--- config.mk ---
export PLATFORM = ihp-sg13g2
export DESIGN_NAME = vector_data_access_unit
export DESIGN_NICKNAME = d
export VERILOG_FILES = /design/src/rtl/vector_data_access_unit.sv
export SDC_FILE = /design/constraint.sdc
export NUM_CORES = 1
export LEC_CHECK = 0
export BUFFER_PORTS_ARGS = -buffer_cell sg13g2_buf_1
export CORE_MARGIN = 25
export CORE_UTILIZATION = 50
export DETAILED_ROUTE_END_ITERATION = 10
export PLACE_DENSITY = 0.78
export SYNTH_ARGS = -nofsm -noshare
export SYNTH_HDL_FRONTEND = slang
export SYNTH_SLANG_ARGS = --single-unit
--- constraint.sdc ---
create_clock -name clk -period 2 [get_ports clk]
set_clock_uncertainty 0.15 [all_clocks]
set_input_delay 0.2 -clock clk [delete_from_list [all_inputs] [get_ports clk]]
set_output_delay 0.2 -clock clk [all_outputs]
set_load 0.02 [all_outputs]
--- src/rtl/vector_data_access_unit.sv ---
// Memory-stage sequencer: scalar loads/stores pass straight through to the word memory,
// vector loads/stores are split into LANES word beats while BusyDA stalls the pipeline.
module vector_data_access_unit #(
  parameter int WORD_W = 32,
  parameter int LANES  = 4,
  parameter int ADDR_W = 32
) (
  input  logic                      clk,
  input  logic                      rst,
  input  logic                      MemReadM,
  input  logic                      MemWriteM,
  input  logic                      VecM,
  input  logic [ADDR_W-1:0]         ALUResultM,
  input  logic [WORD_W-1:0]         WriteDataM,
  input  logic [LANES*WORD_W-1:0]   WriteDataVM,
  input  logic [WORD_W-1:0]         mem_rdata,
  output logic [ADDR_W-1:0]         mem_addr,
  output logic                      mem_we,
  output logic [WORD_W-1:0]         mem_wdata,
  output logic [WORD_W-1:0]         ReadDataM,
  output logic [LANES*WORD_W-1:0]   ReadDataVM,
  output logic                      BusyDA
);

  localparam int CNT_W = (LANES > 1) ? $clog2(LANES) : 1;
  localparam logic [CNT_W-1:0] LAST = CNT_W'(LANES - 1);

  typedef enum logic [1:0] {IDLE, ACCESS, DRAIN, DONE} stateT;

  stateT                          state, nextState;
  logic [CNT_W-1:0]               cnt;
  logic [ADDR_W-1:0]              baseAddr;
  logic                           opStore;
  logic [LANES-1:0][WORD_W-1:0]   vecData;
  logic [LANES-1:0][WORD_W-1:0]   readLanes;
  logic                           vreq;

  assign vreq       = VecM & (MemReadM | MemWriteM);
  assign ReadDataM  = mem_rdata;
  assign ReadDataVM = readLanes;

  // Load beats land one cycle late, so lane cnt-1 is captured during ACCESS and the last lane in DRAIN.
  always_ff @(posedge clk) begin
    if (rst) begin
      state     <= IDLE;
      cnt       <= '0;
      baseAddr  <= '0;
      opStore   <= 1'b0;
      vecData   <= '0;
      readLanes <= '0;
    end else begin
      state <= nextState;
      case (state)
        IDLE: begin
          if (vreq) begin
            baseAddr <= {ALUResultM[ADDR_W-1:2], 2'b00};
            opStore  <= MemWriteM;
            vecData  <= WriteDataVM;
            cnt      <= '0;
          end
        end
        ACCESS: begin
          cnt <= cnt + 1'b1;
          if (!opStore && cnt != '0)
            readLanes[cnt - 1'b1] <= mem_rdata;
        end
        DRAIN: readLanes[LAST] <= mem_rdata;
        default: ;
      endcase
    end
  end

  // A reset arriving mid-store must not let the current beat reach memory.
  always_comb begin
    nextState = state;
    mem_addr  = ALUResultM;
    mem_we    = 1'b0;
    mem_wdata = WriteDataM;
    BusyDA    = 1'b0;
    case (state)
      IDLE: begin
        if (vreq) begin
          BusyDA    = 1'b1;
          nextState = ACCESS;
        end else begin
          mem_we = MemWriteM & ~VecM;
        end
      end
      ACCESS: begin
        BusyDA    = 1'b1;
        mem_addr  = baseAddr + ADDR_W'({cnt, 2'b00});
        mem_we    = opStore & ~rst;
        mem_wdata = vecData[cnt];
        if (cnt == LAST)
          nextState = opStore ? DONE : DRAIN;
      end
      DRAIN: begin
        BusyDA    = 1'b1;
        nextState = DONE;
      end
      DONE: nextState = IDLE;
      default: nextState = IDLE;
    endcase
  end

endmodule

# ---- Word-level counts from Yosys, hierarchy flattened
# Index checks and enable logic that the tools add are counted.
dict set report classes {
  shifts 0
  n_div 0
  addsub 3
  reduce_logical 13
  mux 19
  n_lt_le_gt_ge 3
  eq_ne 7
  n_bitwise 6
  multipliers 0
}
# operator count
set op_table {}
lappend op_table {{$bwmux 128} 1}
lappend op_table {{$mux 128} 1}
lappend op_table {{$mux 32} 4}
lappend op_table {{$bmux 32 s2} 1}
lappend op_table {{$demux 32 s2} 1}
lappend op_table {{$pmux 32 s2} 1}
lappend op_table {{$add 32x4->32} 1}
lappend op_table {{$reduce_and 2->1} 5}
lappend op_table {{$pmux 2 s4} 1}
lappend op_table {{$eq 2x2->1 const B} 3}
lappend op_table {{$lt 2x3->1 const B} 2}
lappend op_table {{$mux 2} 3}
lappend op_table {{$ne 2x2->1 const B} 3}
lappend op_table {{$reduce_bool 2->1} 3}
lappend op_table {{$pmux 1 s2} 2}
lappend op_table {{$pmux 2 s2} 1}
lappend op_table {{$and 1x1->1} 3}
lappend op_table {{$mux 1} 3}
lappend op_table {{$add 2x1->2 const B} 1}
lappend op_table {{$eq 2x1->1 const B} 1}
lappend op_table {{$ge 2x1->1 const B} 1}
lappend op_table {{$logic_and 1x1->1} 2}
lappend op_table {{$logic_not 2->1} 1}
lappend op_table {{$not 1->1} 2}
lappend op_table {{4 further kinds} 4}
dict set report totals {
  ramBits 0
  inputBits 229
  latchBits 0
  out_inout_bits 226
  rom_bits 0
  mem_count 0
  ff_bits 291
}

# ---- Longest topological paths before layout
# Gate-level depths: netlist of run 1.
dict set report depth {
  ltp_word 8
  depth_mapped 9
  mapped_depth_nobuf 5
}

# ---- Least setup slack after synthesis of run 1
# Ideal clock, no wire load.
dict set report synth_path {
  path_kind {register -> output}
  startpoint {register baseAddr[9]}
  endpoint {output port mem_addr[27]}
  slack_ns 0.520
  arrival_time_ns 1.130
  stages_incl_launch_ff 8
  path_cell_list {dfrbpq_1 > and4_2 > nand4_1 > buf_4 > buf_8 > nor4_2 > xnor2_1 > o21ai_1}
}
dict set report synth_via {
  elab_chain_len 2
}
# element line_no
set synth_rtl {}
lappend synth_rtl {{start, declared} 32} ;# logic [ADDR_W-1:0] baseAddr;
lappend synth_rtl {{start signal, assigned} 56} ;# baseAddr <= {ALUResultM[ADDR_W-1:2], 2'b00};
lappend synth_rtl {{$add 32x4->32} 91} ;# mem_addr = baseAddr + ADDR_W'({cnt, 2'b00});
lappend synth_rtl {{$mux 32} 80} ;# case (state)
lappend synth_rtl {{end, declared} 17} ;# output logic [ADDR_W-1:0] mem_addr,
# Every way passes these cells.

# ---- Final worst setup path of run 1
dict set report layout_path {
  startpoint {register baseAddr[7]}
  endpoint {output port mem_addr[20]}
}
# Same word-level chain as after synthesis.

==> results of run 1 <==
## worst reg2reg max path, stage delays in order (launching register included)
cell,delay [ps]
dfrbpq_1,190
buf_1,140
inv_1,100
nor2_1,420
buf_1,280
nand2_1,110
a21oi_1,90
## synthesized netlist by cell type
| cell | number | share of area |
|---|---|---|
| nand2b_1 | 4 | 0.0014 |
| nand2_1 | 598 | 0.16 |
| mux4_1 | 32 | 0.046 |
| a21o_1 | 1 | 0.00048 |
| a21oi_2 | 14 | 0.0076 |
| xnor2_1 | 30 | 0.016 |
| nand4_1 | 6 | 0.0025 |
| dfrbpq_1 | 291 | 0.54 |
| nand3b_1 | 3 | 0.0014 |
| buf_4 | 18 | 0.0098 |
| nor2_1 | 10 | 0.0027 |
| nor2b_1 | 2 | 0.00068 |
| nor4_2 | 7 | 0.0057 |
| buf_2 | 45 | 0.015 |
| inv_1 | 10 | 0.0020 |
| and4_1 | 1 | 0.00055 |
| nor3_2 | 4 | 0.0025 |
| and3_1 | 2 | 0.00095 |
| or3_1 | 1 | 0.00048 |
| mux2_1 | 32 | 0.022 |
| nand2_2 | 20 | 0.0082 |
| nor3_1 | 8 | 0.0027 |
| a21oi_1 | 277 | 0.094 |
| nand3_1 | 7 | 0.0024 |
| and4_2 | 2 | 0.0012 |
| buf_8 | 13 | 0.012 |
| tiehi | 1 | 0.00027 |
| a22oi_1 | 1 | 0.00041 |
| nor4_1 | 9 | 0.0037 |
| and2_1 | 7 | 0.0024 |
| buf_1 | 89 | 0.024 |
| or2_1 | 1 | 0.00034 |
| o21ai_1 | 34 | 0.012 |
## report_power, final
part | internal, µW | switching, µW
clock network | 3300 | 1730
registers | 8130 | 83.7
logic | 611 | 745
total | 12000 | 2560
## layer usage
layer	wire (µm)	part of all wire	GRT usage	vias to the layer above
Metal2	41000	0.52	0.327	6859
Metal5	25	0.00032	0	-
Metal4	7060	0.089	0.0219	2
Metal1	-	-	-	7255
Metal3	31100	0.39	0.180	753
## logic make-up (layout without fill, tap and decap cells)
group                  count (synthesis)  after routing  synth area share
other                                  1            291          0.000273
AO/OA/AOI/OAI                        327            327             0.115
AND/OR/NAND/NOR                      692            692             0.203
XOR/XNOR                              30             30            0.0164
flip-flops                           291            291             0.536
multiplexers                          64             64            0.0676
buffers and inverters                175            922            0.0630
## layout by cell type (no fill, tap or decap), types with 2 or more instances in the layout
cell,n
a21oi_1,276
a21oi_2,15
and2_1,7
and3_1,2
and4_2,3
buf_1,615
buf_16,42
buf_2,41
buf_4,10
buf_8,20
dfrbpq_1,280
dfrbpq_2,11
dlygate4sd3_1,184
inv_1,10
mux2_1,32
mux4_1,32
nand2_1,597
nand2_2,21
nand2b_1,4
nand3_1,7
nand3b_1,3
nand4_1,6
nor2_1,10
nor3_1,8
nor3_2,4
nor4_1,2
nor4_2,14
o21ai_1,34
tiehi,291
xnor2_1,30
## area by class of cell
type                            instances  area, µm²  share of cell area
Inverter                               10       54.4             0.00145
Multi-Input combinational cell       1113      10800               0.287
Sequential cell                       291      14300               0.380
Tie cell                              291       2110              0.0562
Clock buffer                           50       2070              0.0551
Timing Repair Buffer                  862       8290               0.221
## metrics by stage
step	utilization	cells	instance area, µm²	power [µW]	setup WS, ps
2_1_floorplan	-	1870	28700	8910	520
3_3_place_gp	0.617	2367	32200	9310	198
3_5_place_dp	0.617	2367	32200	9330	153
4_1_cts	0.716	2602	37300	14500	5.28
5_1_grt	0.721	2617	37600	14900	-128
6_report	0.721	2617	37600	14600	-5.35
## final timing paths
kind,end,from
min,ReadDataVM[5],mem_rdata[5]
max reg2reg,ReadDataVM[116],state[1]
min reg2reg,ReadDataVM[10],ReadDataVM[10]
max,mem_addr[20],baseAddr[7]
## flip-flops by register name (all words and copies together) (netlist names)
| register | flops |
|---|---|
| opStore | 1 |
| baseAddr | 30 |
| cnt | 2 |
| vecData | 128 |
| ReadDataVM | 128 |
| state | 2 |
## what timing repair did
| item | 4_1_cts | 5_1_grt |
|---|---|---|
| gates resized for setup | 14 | 37 |
| setup endpoints to repair | 20 | 42 |
| pin swaps | 1 | 19 |
| hold buffers | 184 | 0 |
| hold endpoints to repair | 238 | 0 |
| setup buffers | 1 | 15 |
| gates cloned | 0 | 0 |
==> results.sh, run 1 <==
export IMPL_worstPathRequired_ps=1650
export IMPL_status="finished with violations"
export IMPL_path_class="reg2out"
export IMPL_cts_buffer_depth=3
export IMPL_hpwl_um=57300
export IMPL_fmax_mhz=499
export IMPL_report_final_slew_viol_count=0
export IMPL_grt_max_degree=9
export IMPL_cts_buffers=46
export IMPL_synthesis_area_um2=26600
export IMPL_die_w_um=281
export IMPL_leakagePower_uw=1.18
export IMPL_crit_chain="and4_2 > nand4_1 > buf_4 > buf_1 > buf_8 > nor4_2 > xnor2_1 > o21ai_1 > buf_2"
export IMPL_tap_cells=0
export IMPL_setup_viol=1
export IMPL_min_delay_path_depth=3
export IMPL_num_rows=60
export IMPL_insertion_delay_ps=300
export IMPL_die_h_um=281
export IMPL_grt_pass1_vias=14800
export IMPL_synth_seq_cells=291
export IMPL_antenna_found_initial=0
export IMPL_grt_pass1_wl_um=114000
export IMPL_finalHoldViolCount=0
export IMPL_viasPerCell=5.68
export IMPL_clkTransAtPathRegs_ps=30
export IMPL_cpPeakStageDelay_ps=200
export IMPL_fillers=2222
export IMPL_vias=14900
export IMPL_startpoint_type="flop"
export IMPL_tns_ps=-5.35
export IMPL_layout_setup_ws_ps=-5.35
export IMPL_r2r_cells=6
export IMPL_routedWlPerCell_um=30.3
export IMPL_cp_top_family="simple AND/OR/NAND/NOR gates"
export IMPL_ys_seq_area_frac=0.536
export IMPL_tightest_slew_ps=526
export IMPL_slowest_stage="and4_2"
export IMPL_core_area_um2=52100
export IMPL_drcViolationCount=0
export IMPL_start_util=0.511
export IMPL_antennaDiodeCount=0
export IMPL_drt_wl_total_um=79200
export IMPL_dieArea_um2=78800
export IMPL_port_buffers=454
export IMPL_netlist_instances=1580
export IMPL_power_density_nw_per_um2=388
export IMPL_violations="negative setup slack"
export IMPL_cts_tree="done"
export IMPL_synth_cell_types=33
export IMPL_slew_headroom=0.790
export IMPL_period_share=1.00
export IMPL_ir_drop_mv=12.7
export IMPL_overflow=0
export IMPL_drt_iter0_markers=1023
export IMPL_drv_fanout=0
export IMPL_synthToLayoutAreaGrowth_pct=41.2
export IMPL_nNetsFinal=2844
export IMPL_min_period_ps=2010
export IMPL_crit_fanout=5
export IMPL_place_congestion=0.611
export IMPL_first_pass_iters=5
export IMPL_hp_class="in2reg"
export IMPL_syn_avg_cell_area_um2=16.8
export IMPL_whs_ps=24.8
export IMPL_h_tree_depth=3
export IMPL_cts_root_buffer_cell="buf_8"
export IMPL_drtAntennaViolNets=0
export IMPL_ioPinCount=455
export IMPL_drv_cap=0
export IMPL_critPathCaptureType="output port"
export IMPL_gr_usage_all_layers=0.128
export IMPL_cts_sinks=291
export IMPL_crit_cells=9
export IMPL_yosysWarnings=1
export IMPL_critPathBufInv=4
export IMPL_rsz0062_at_grt="yes"
export IMPL_r2r_setup_slack_ps=380
export IMPL_crit_arrival_ps=1660
export IMPL_layout_drive_gt1_share=0.0695
Note: power is estimated with default switching activity, not from simulation.
==> run 2, diff against run 1 <==
- CTS_CLUSTER_DIAMETER: default -> 30
- PLACE_DENSITY: 0.78 -> default
- PLACE_DENSITY_LB_ADDON: default -> 0.2
==> results.sh, run 2 (synthesized netlist as in run 1, its figures left out) <==
export IMPL_min_period_ps=2020
export IMPL_crit_arrival_ps=1670
export IMPL_cts_tree="done"
export IMPL_place_congestion=0.591
export IMPL_whs_ps=82.0
export IMPL_regArea_um2=14300
export IMPL_startpoint="baseAddr[7]"
export IMPL_drv_fanout=1
export IMPL_synthToLayoutAreaGrowth_pct=55.0
export IMPL_cpPeakStageDelay_ps=220
export IMPL_antenna_found_initial=0
export IMPL_holdCritStartpoint="rst"
export IMPL_gr_usage_all_layers=0.128
export IMPL_fillers=1956
export IMPL_cts_buffers=98
export IMPL_power_density_nw_per_um2=515
export IMPL_leakagePower_uw=1.06
export IMPL_drtAntennaViolNets=0
export IMPL_cts_root_buffer_cell="buf_8"
export IMPL_die_w_um=281
export IMPL_overflow=0
export IMPL_clkTransAtPathRegs_ps=20
export IMPL_grt_pass1_vias=15000
export IMPL_drt_iter0_markers=1098
export IMPL_grt_pass1_wl_um=115000
export IMPL_slowest_stage="nor4_1"
export IMPL_dieArea_um2=78800
export IMPL_path_class="reg2out"
export IMPL_switching_share=0.177
export IMPL_total_power_uw=21300
export IMPL_cts_sinks=291
export IMPL_hpwl_um=56300
export IMPL_status="finished with violations"
export IMPL_pwr_share_seq=0.387
export IMPL_port_buffers=454
export IMPL_routedWlPerCell_um=28.9
export IMPL_tightest_slew_ps=415
export IMPL_layout_drive_gt1_share=0.110
export IMPL_tap_cells=0
export IMPL_h_tree_depth=4
export IMPL_crit_fanout=8
export IMPL_setup_viol=1
export IMPL_worstPathRequired_ps=1650
export IMPL_first_pass_iters=5
export IMPL_vias=15000
export IMPL_critPathCaptureType="output port"
export IMPL_antennaDiodeCount=0
export IMPL_hp_class="in2reg"
export IMPL_final_cell_area_um2=41300
export IMPL_cts_buffer_depth=3
export IMPL_cp_top_family="simple AND/OR/NAND/NOR gates"
export IMPL_drcViolationCount=0
export IMPL_die_h_um=281
export IMPL_power_switching_uw=3770
export IMPL_insertion_delay_ps=400
export IMPL_core_area_um2=52100
export IMPL_num_rows=60
export IMPL_drv_cap=0
export IMPL_ioPinCount=455
export IMPL_dpl_cell_area_um2=32000
export IMPL_reg2reg_from="cnt[0]"
export IMPL_period_share=1.01
export IMPL_report_final_slew_viol_count=0
export IMPL_start_util=0.511
export IMPL_grt_max_degree=17
export IMPL_multi_input_area_um2=10800
export IMPL_ir_drop_mv=10.0
export IMPL_combPwrFrac=0.064
export IMPL_final_common_cell="nand2_1"
export IMPL_slew_headroom=0.835
export IMPL_rsz0062_at_grt="yes"
export IMPL_path_common_cell="buf_2"
export IMPL_finalHoldViolCount=0
export IMPL_crit_chain="and4_2 > nand4_1 > buf_2 > buf_8 > nor4_1 > xnor2_1 > o21ai_1 > buf_2"
export IMPL_dp_worst_setup_slack_ps=193
export IMPL_final_cell_mix="nand2_1 (598), buf_1 (586), tiehi (291), dfrbpq_1 (278), a21oi_1 (276)"
export IMPL_critPathBufInv=3
export IMPL_fmax_mhz=495
export IMPL_layout_setup_ws_ps=-19.6
export IMPL_intPower_uw=17500
export IMPL_violations="max-fanout violations, negative setup slack"
export IMPL_drt_wl_total_um=78900
export IMPL_startpoint_type="flop"
export IMPL_p_clk_frac=0.550
export IMPL_viasPerCell=5.50
export IMPL_nNetsFinal=2887
[run 2: cell types whose count changed in the layout (fill, tap and decap cells not counted), moves of 3 or more]
cell           before  now
buf_16             42  112
buf_2              41   56
inv_4               0    7
nor3_1              8    5
buf_8              20   28
inv_2               0   20
buf_4              10    7
buf_1             615  586
dlygate4sd3_1     184  191
nor3_2              4    7
inv_1              10   29
[run 2: what timing repair did]
action / CTS / global route
endpoints found under the hold margin: 287 / 0
pin swaps: 8 / 17
setup endpoints to repair: 38 / 40
hold buffers: 191 / 0
setup buffers: 7 / 2
resized for setup: 35 / 36
[run 2: final timing paths]
check	to	slack [ps]	cells after the start
setup / recovery	mem_addr[20]	-20	8
hold / removal	ReadDataVM[66]	80	3
hold reg to reg	ReadDataVM[104]	140	2
setup reg to reg	ReadDataVM[62]	320	8
[run 2: metal layers]
metal	track usage	wire length [µm]
Metal2	0.337	43000
Metal3	0.180	31000
Metal4	0.0135	4880
Metal5	0	0
[run 2: cell type report]
| type | count | share of cell area |
|---|---|---|
| clock buffer | 127 | 0.132 |
| clock inverter | 46 | 0.00787 |
| inverter | 10 | 0.00132 |
| multi-input combinational | 1113 | 0.261 |
| sequential | 291 | 0.346 |
| tie | 291 | 0.0512 |
| timing repair buffer | 853 | 0.201 |
[run 2: tightest hold or removal path, cell delays in order]
cell	delay [ps]
buf_1	180
buf_2	140
a21oi_1	40
[run 2: power groups by stage]
| stage | Combinational (µW) | Sequential, µW | Clock (µW) |
|---|---|---|---|
| 3_3_place_gp | 1040 | 8260 | 0 |
| 6_report | 1350 | 8220 | 11700 |
| 3_5_place_dp | 1060 | 8270 | 0 |
| 5_1_grt | 1470 | 8240 | 12000 |
| 4_1_cts | 1300 | 8220 | 11700 |
| 2_1_floorplan | 667 | 8240 | 0 |
[run 2: per-stage QoR]
stage,instances,util,setup TNS (ps)
2_1_floorplan,1870,-,0
3_3_place_gp,2358,0.615,0
3_5_place_dp,2358,0.615,0
4_1_cts,2729,0.788,-70.5
5_1_grt,2731,0.791,-1320
6_report,2731,0.791,-19.6
==> run 3, diff against run 2 <==
- CTS_BUF_LIST: default -> sg13g2_buf_4
==> results.sh, run 3 (synthesized netlist as in run 1, its figures left out) <==
export IMPL_cts_sinks=291
export IMPL_path_class="reg2out"
export IMPL_rsz0062_at_grt="yes"
export IMPL_drt_wl_total_um=76200
export IMPL_ir_drop_mv=11.7
export IMPL_dp_cells=2358
export IMPL_ioPinCount=455
export IMPL_nNetsFinal=2899
export IMPL_power_density_nw_per_um2=360
export IMPL_insertion_delay_ps=440
export IMPL_synthToLayoutAreaGrowth_pct=42.4
export IMPL_setup_viol=13
export IMPL_dp_worst_setup_slack_ps=193
export IMPL_grt_pass1_wl_um=111000
export IMPL_postLayoutCoreUtil=0.727
export IMPL_die_w_um=281
export IMPL_place_congestion=0.591
export IMPL_final_common_cell="nand2_1"
export IMPL_reg2reg_from="cnt[0]"
export IMPL_crit_fanout=6
export IMPL_start_util=0.511
export IMPL_vias=14900
export IMPL_drt_iter0_markers=1032
export IMPL_h_tree_depth=4
export IMPL_routedWlPerCell_um=27.8
export IMPL_fillers=2313
export IMPL_tap_cells=0
export IMPL_cts_buffers=98
export IMPL_report_final_slew_viol_count=0
export IMPL_worstPathRequired_ps=1650
export IMPL_clkTransAtPathRegs_ps=40
export IMPL_cpPeakStageDelay_ps=190
export IMPL_violations="max-fanout violations, negative setup slack"
export IMPL_crit_arrival_ps=1730
export IMPL_hp_class="in2reg"
export IMPL_grt_pass1_vias=14700
export IMPL_viasPerCell=5.44
export IMPL_layout_setup_ws_ps=-80.0
export IMPL_cts_buffer_depth=3
export IMPL_drv_fanout=1
export IMPL_hold_path_endpoint="ReadDataVM[66]"
export IMPL_cts_root_buffer_cell="buf_4"
export IMPL_drv_cap=0
export IMPL_r2r_cells=9
export IMPL_finalHoldViolCount=0
export IMPL_critPathBufInv=4
export IMPL_slowest_stage="dfrbpq_2"
export IMPL_wl_metal3_um=30300
export IMPL_drcViolationCount=0
export IMPL_antennaDiodeCount=0
export IMPL_cts_tree="done"
export IMPL_status="finished with violations"
export IMPL_leakagePower_uw=1.14
export IMPL_holdCritStartpoint="rst"
export IMPL_drtAntennaViolNets=0
export IMPL_core_area_um2=52100
export IMPL_slew_headroom=0.848
export IMPL_dieArea_um2=78800
export IMPL_total_power_uw=13600
export IMPL_layout_drive_gt1_share=0.116
export IMPL_stdcell_count=2743
export IMPL_metal2Wirelength_um=41100
export IMPL_port_buffers=454
export IMPL_num_rows=60
export IMPL_cp_top_family="simple AND/OR/NAND/NOR gates"
export IMPL_die_h_um=281
export IMPL_timing_rr_end="ReadDataVM[56]"
export IMPL_fmax_mhz=481
export IMPL_crit_chain="and4_2 > nand4_1 > buf_2 > buf_8 > buf_8 > nor4_2 > xnor2_1 > o21ai_1 > buf_2"
export IMPL_antenna_found_initial=0
export IMPL_grt_max_degree=17
export IMPL_critPathCaptureType="output port"
export IMPL_metal4_length_um=4710
export IMPL_tightest_slew_ps=380
export IMPL_period_share=1.04
export IMPL_startpoint_type="flop"
export IMPL_hpwl_um=56300
export IMPL_first_pass_iters=5
export IMPL_overflow=0
export IMPL_final_cell_mix="nand2_1 (597), buf_1 (587), tiehi (291), dfrbpq_1 (276), a21oi_1 (276)"
export IMPL_whs_ps=47.6
export IMPL_gr_usage_all_layers=0.123
export IMPL_r2r_setup_slack_ps=330
export IMPL_min_delay_path_depth=3
export IMPL_min_period_ps=2080
run 3: layout make-up:
class	count	area, µm²	area share
flip-flops and latches	291	14300	0.377
multi-input cells	1113	10800	0.285
repair buffers	865	8520	0.225
tie cells	291	2110	0.0557
clock buffers	113	1640	0.0433
clock inverters	60	477	0.0126
inverters	10	54.4	0.00144
run 3: stage by stage:
stage                     instance area [µm²]  TNS, ps
after detailed placement                32000        0
after CTS                               37600    -95.7
after global routing                    37900    -2950
after floorplan                         28700        0
final                                   37900     -475
after global placement                  32000        0
run 3: repair_timing:
action / 4_1_cts / 5_1_grt
setup endpoints to repair: 42 / 55
pin swaps: 14 / 26
resized for setup: 56 / 42
hold endpoints to repair: 287 / 0
setup buffers: 12 / 9
hold buffers: 191 / 0
run 3: worst max path at each step:
stage,from,end,slack [ps],cells past startpoint
after CTS,baseAddr[7],mem_addr[15],-30,9
final,baseAddr[10],mem_addr[21],-80,9
after detailed placement,baseAddr[8],mem_addr[15],190,8
after floorplan,baseAddr[9],mem_addr[27],520,7
after global routing,baseAddr[4],mem_addr[15],-230,9
after global placement,baseAddr[7],mem_addr[15],220,8
run 3: routing by layer:
layer,up-vias,share of wire,GRT usage
Metal1,7452,-,-
Metal2,6887,0.54,0.324
Metal3,566,0.40,0.176
Metal4,9,0.062,0.00983
Metal5,-,0.00054,0
run 3: worst reg2reg max path, stage delays in order, from the launching register on:
cell      delay (ps)
dfrbpq_2         200
buf_1             70
buf_1            130
inv_1            120
nand2_1          100
nor3_2           290
buf_2            200
buf_8            100
nand2_1           80
a21oi_1          120
run 3: power by group:
| part | switching [µW] | internal (µW) | total, µW |
|---|---|---|---|
| logic | 724 | 627 | 1350 |
| registers | 79.3 | 8100 | 8180 |
| clock network | 1880 | 2240 | 4110 |
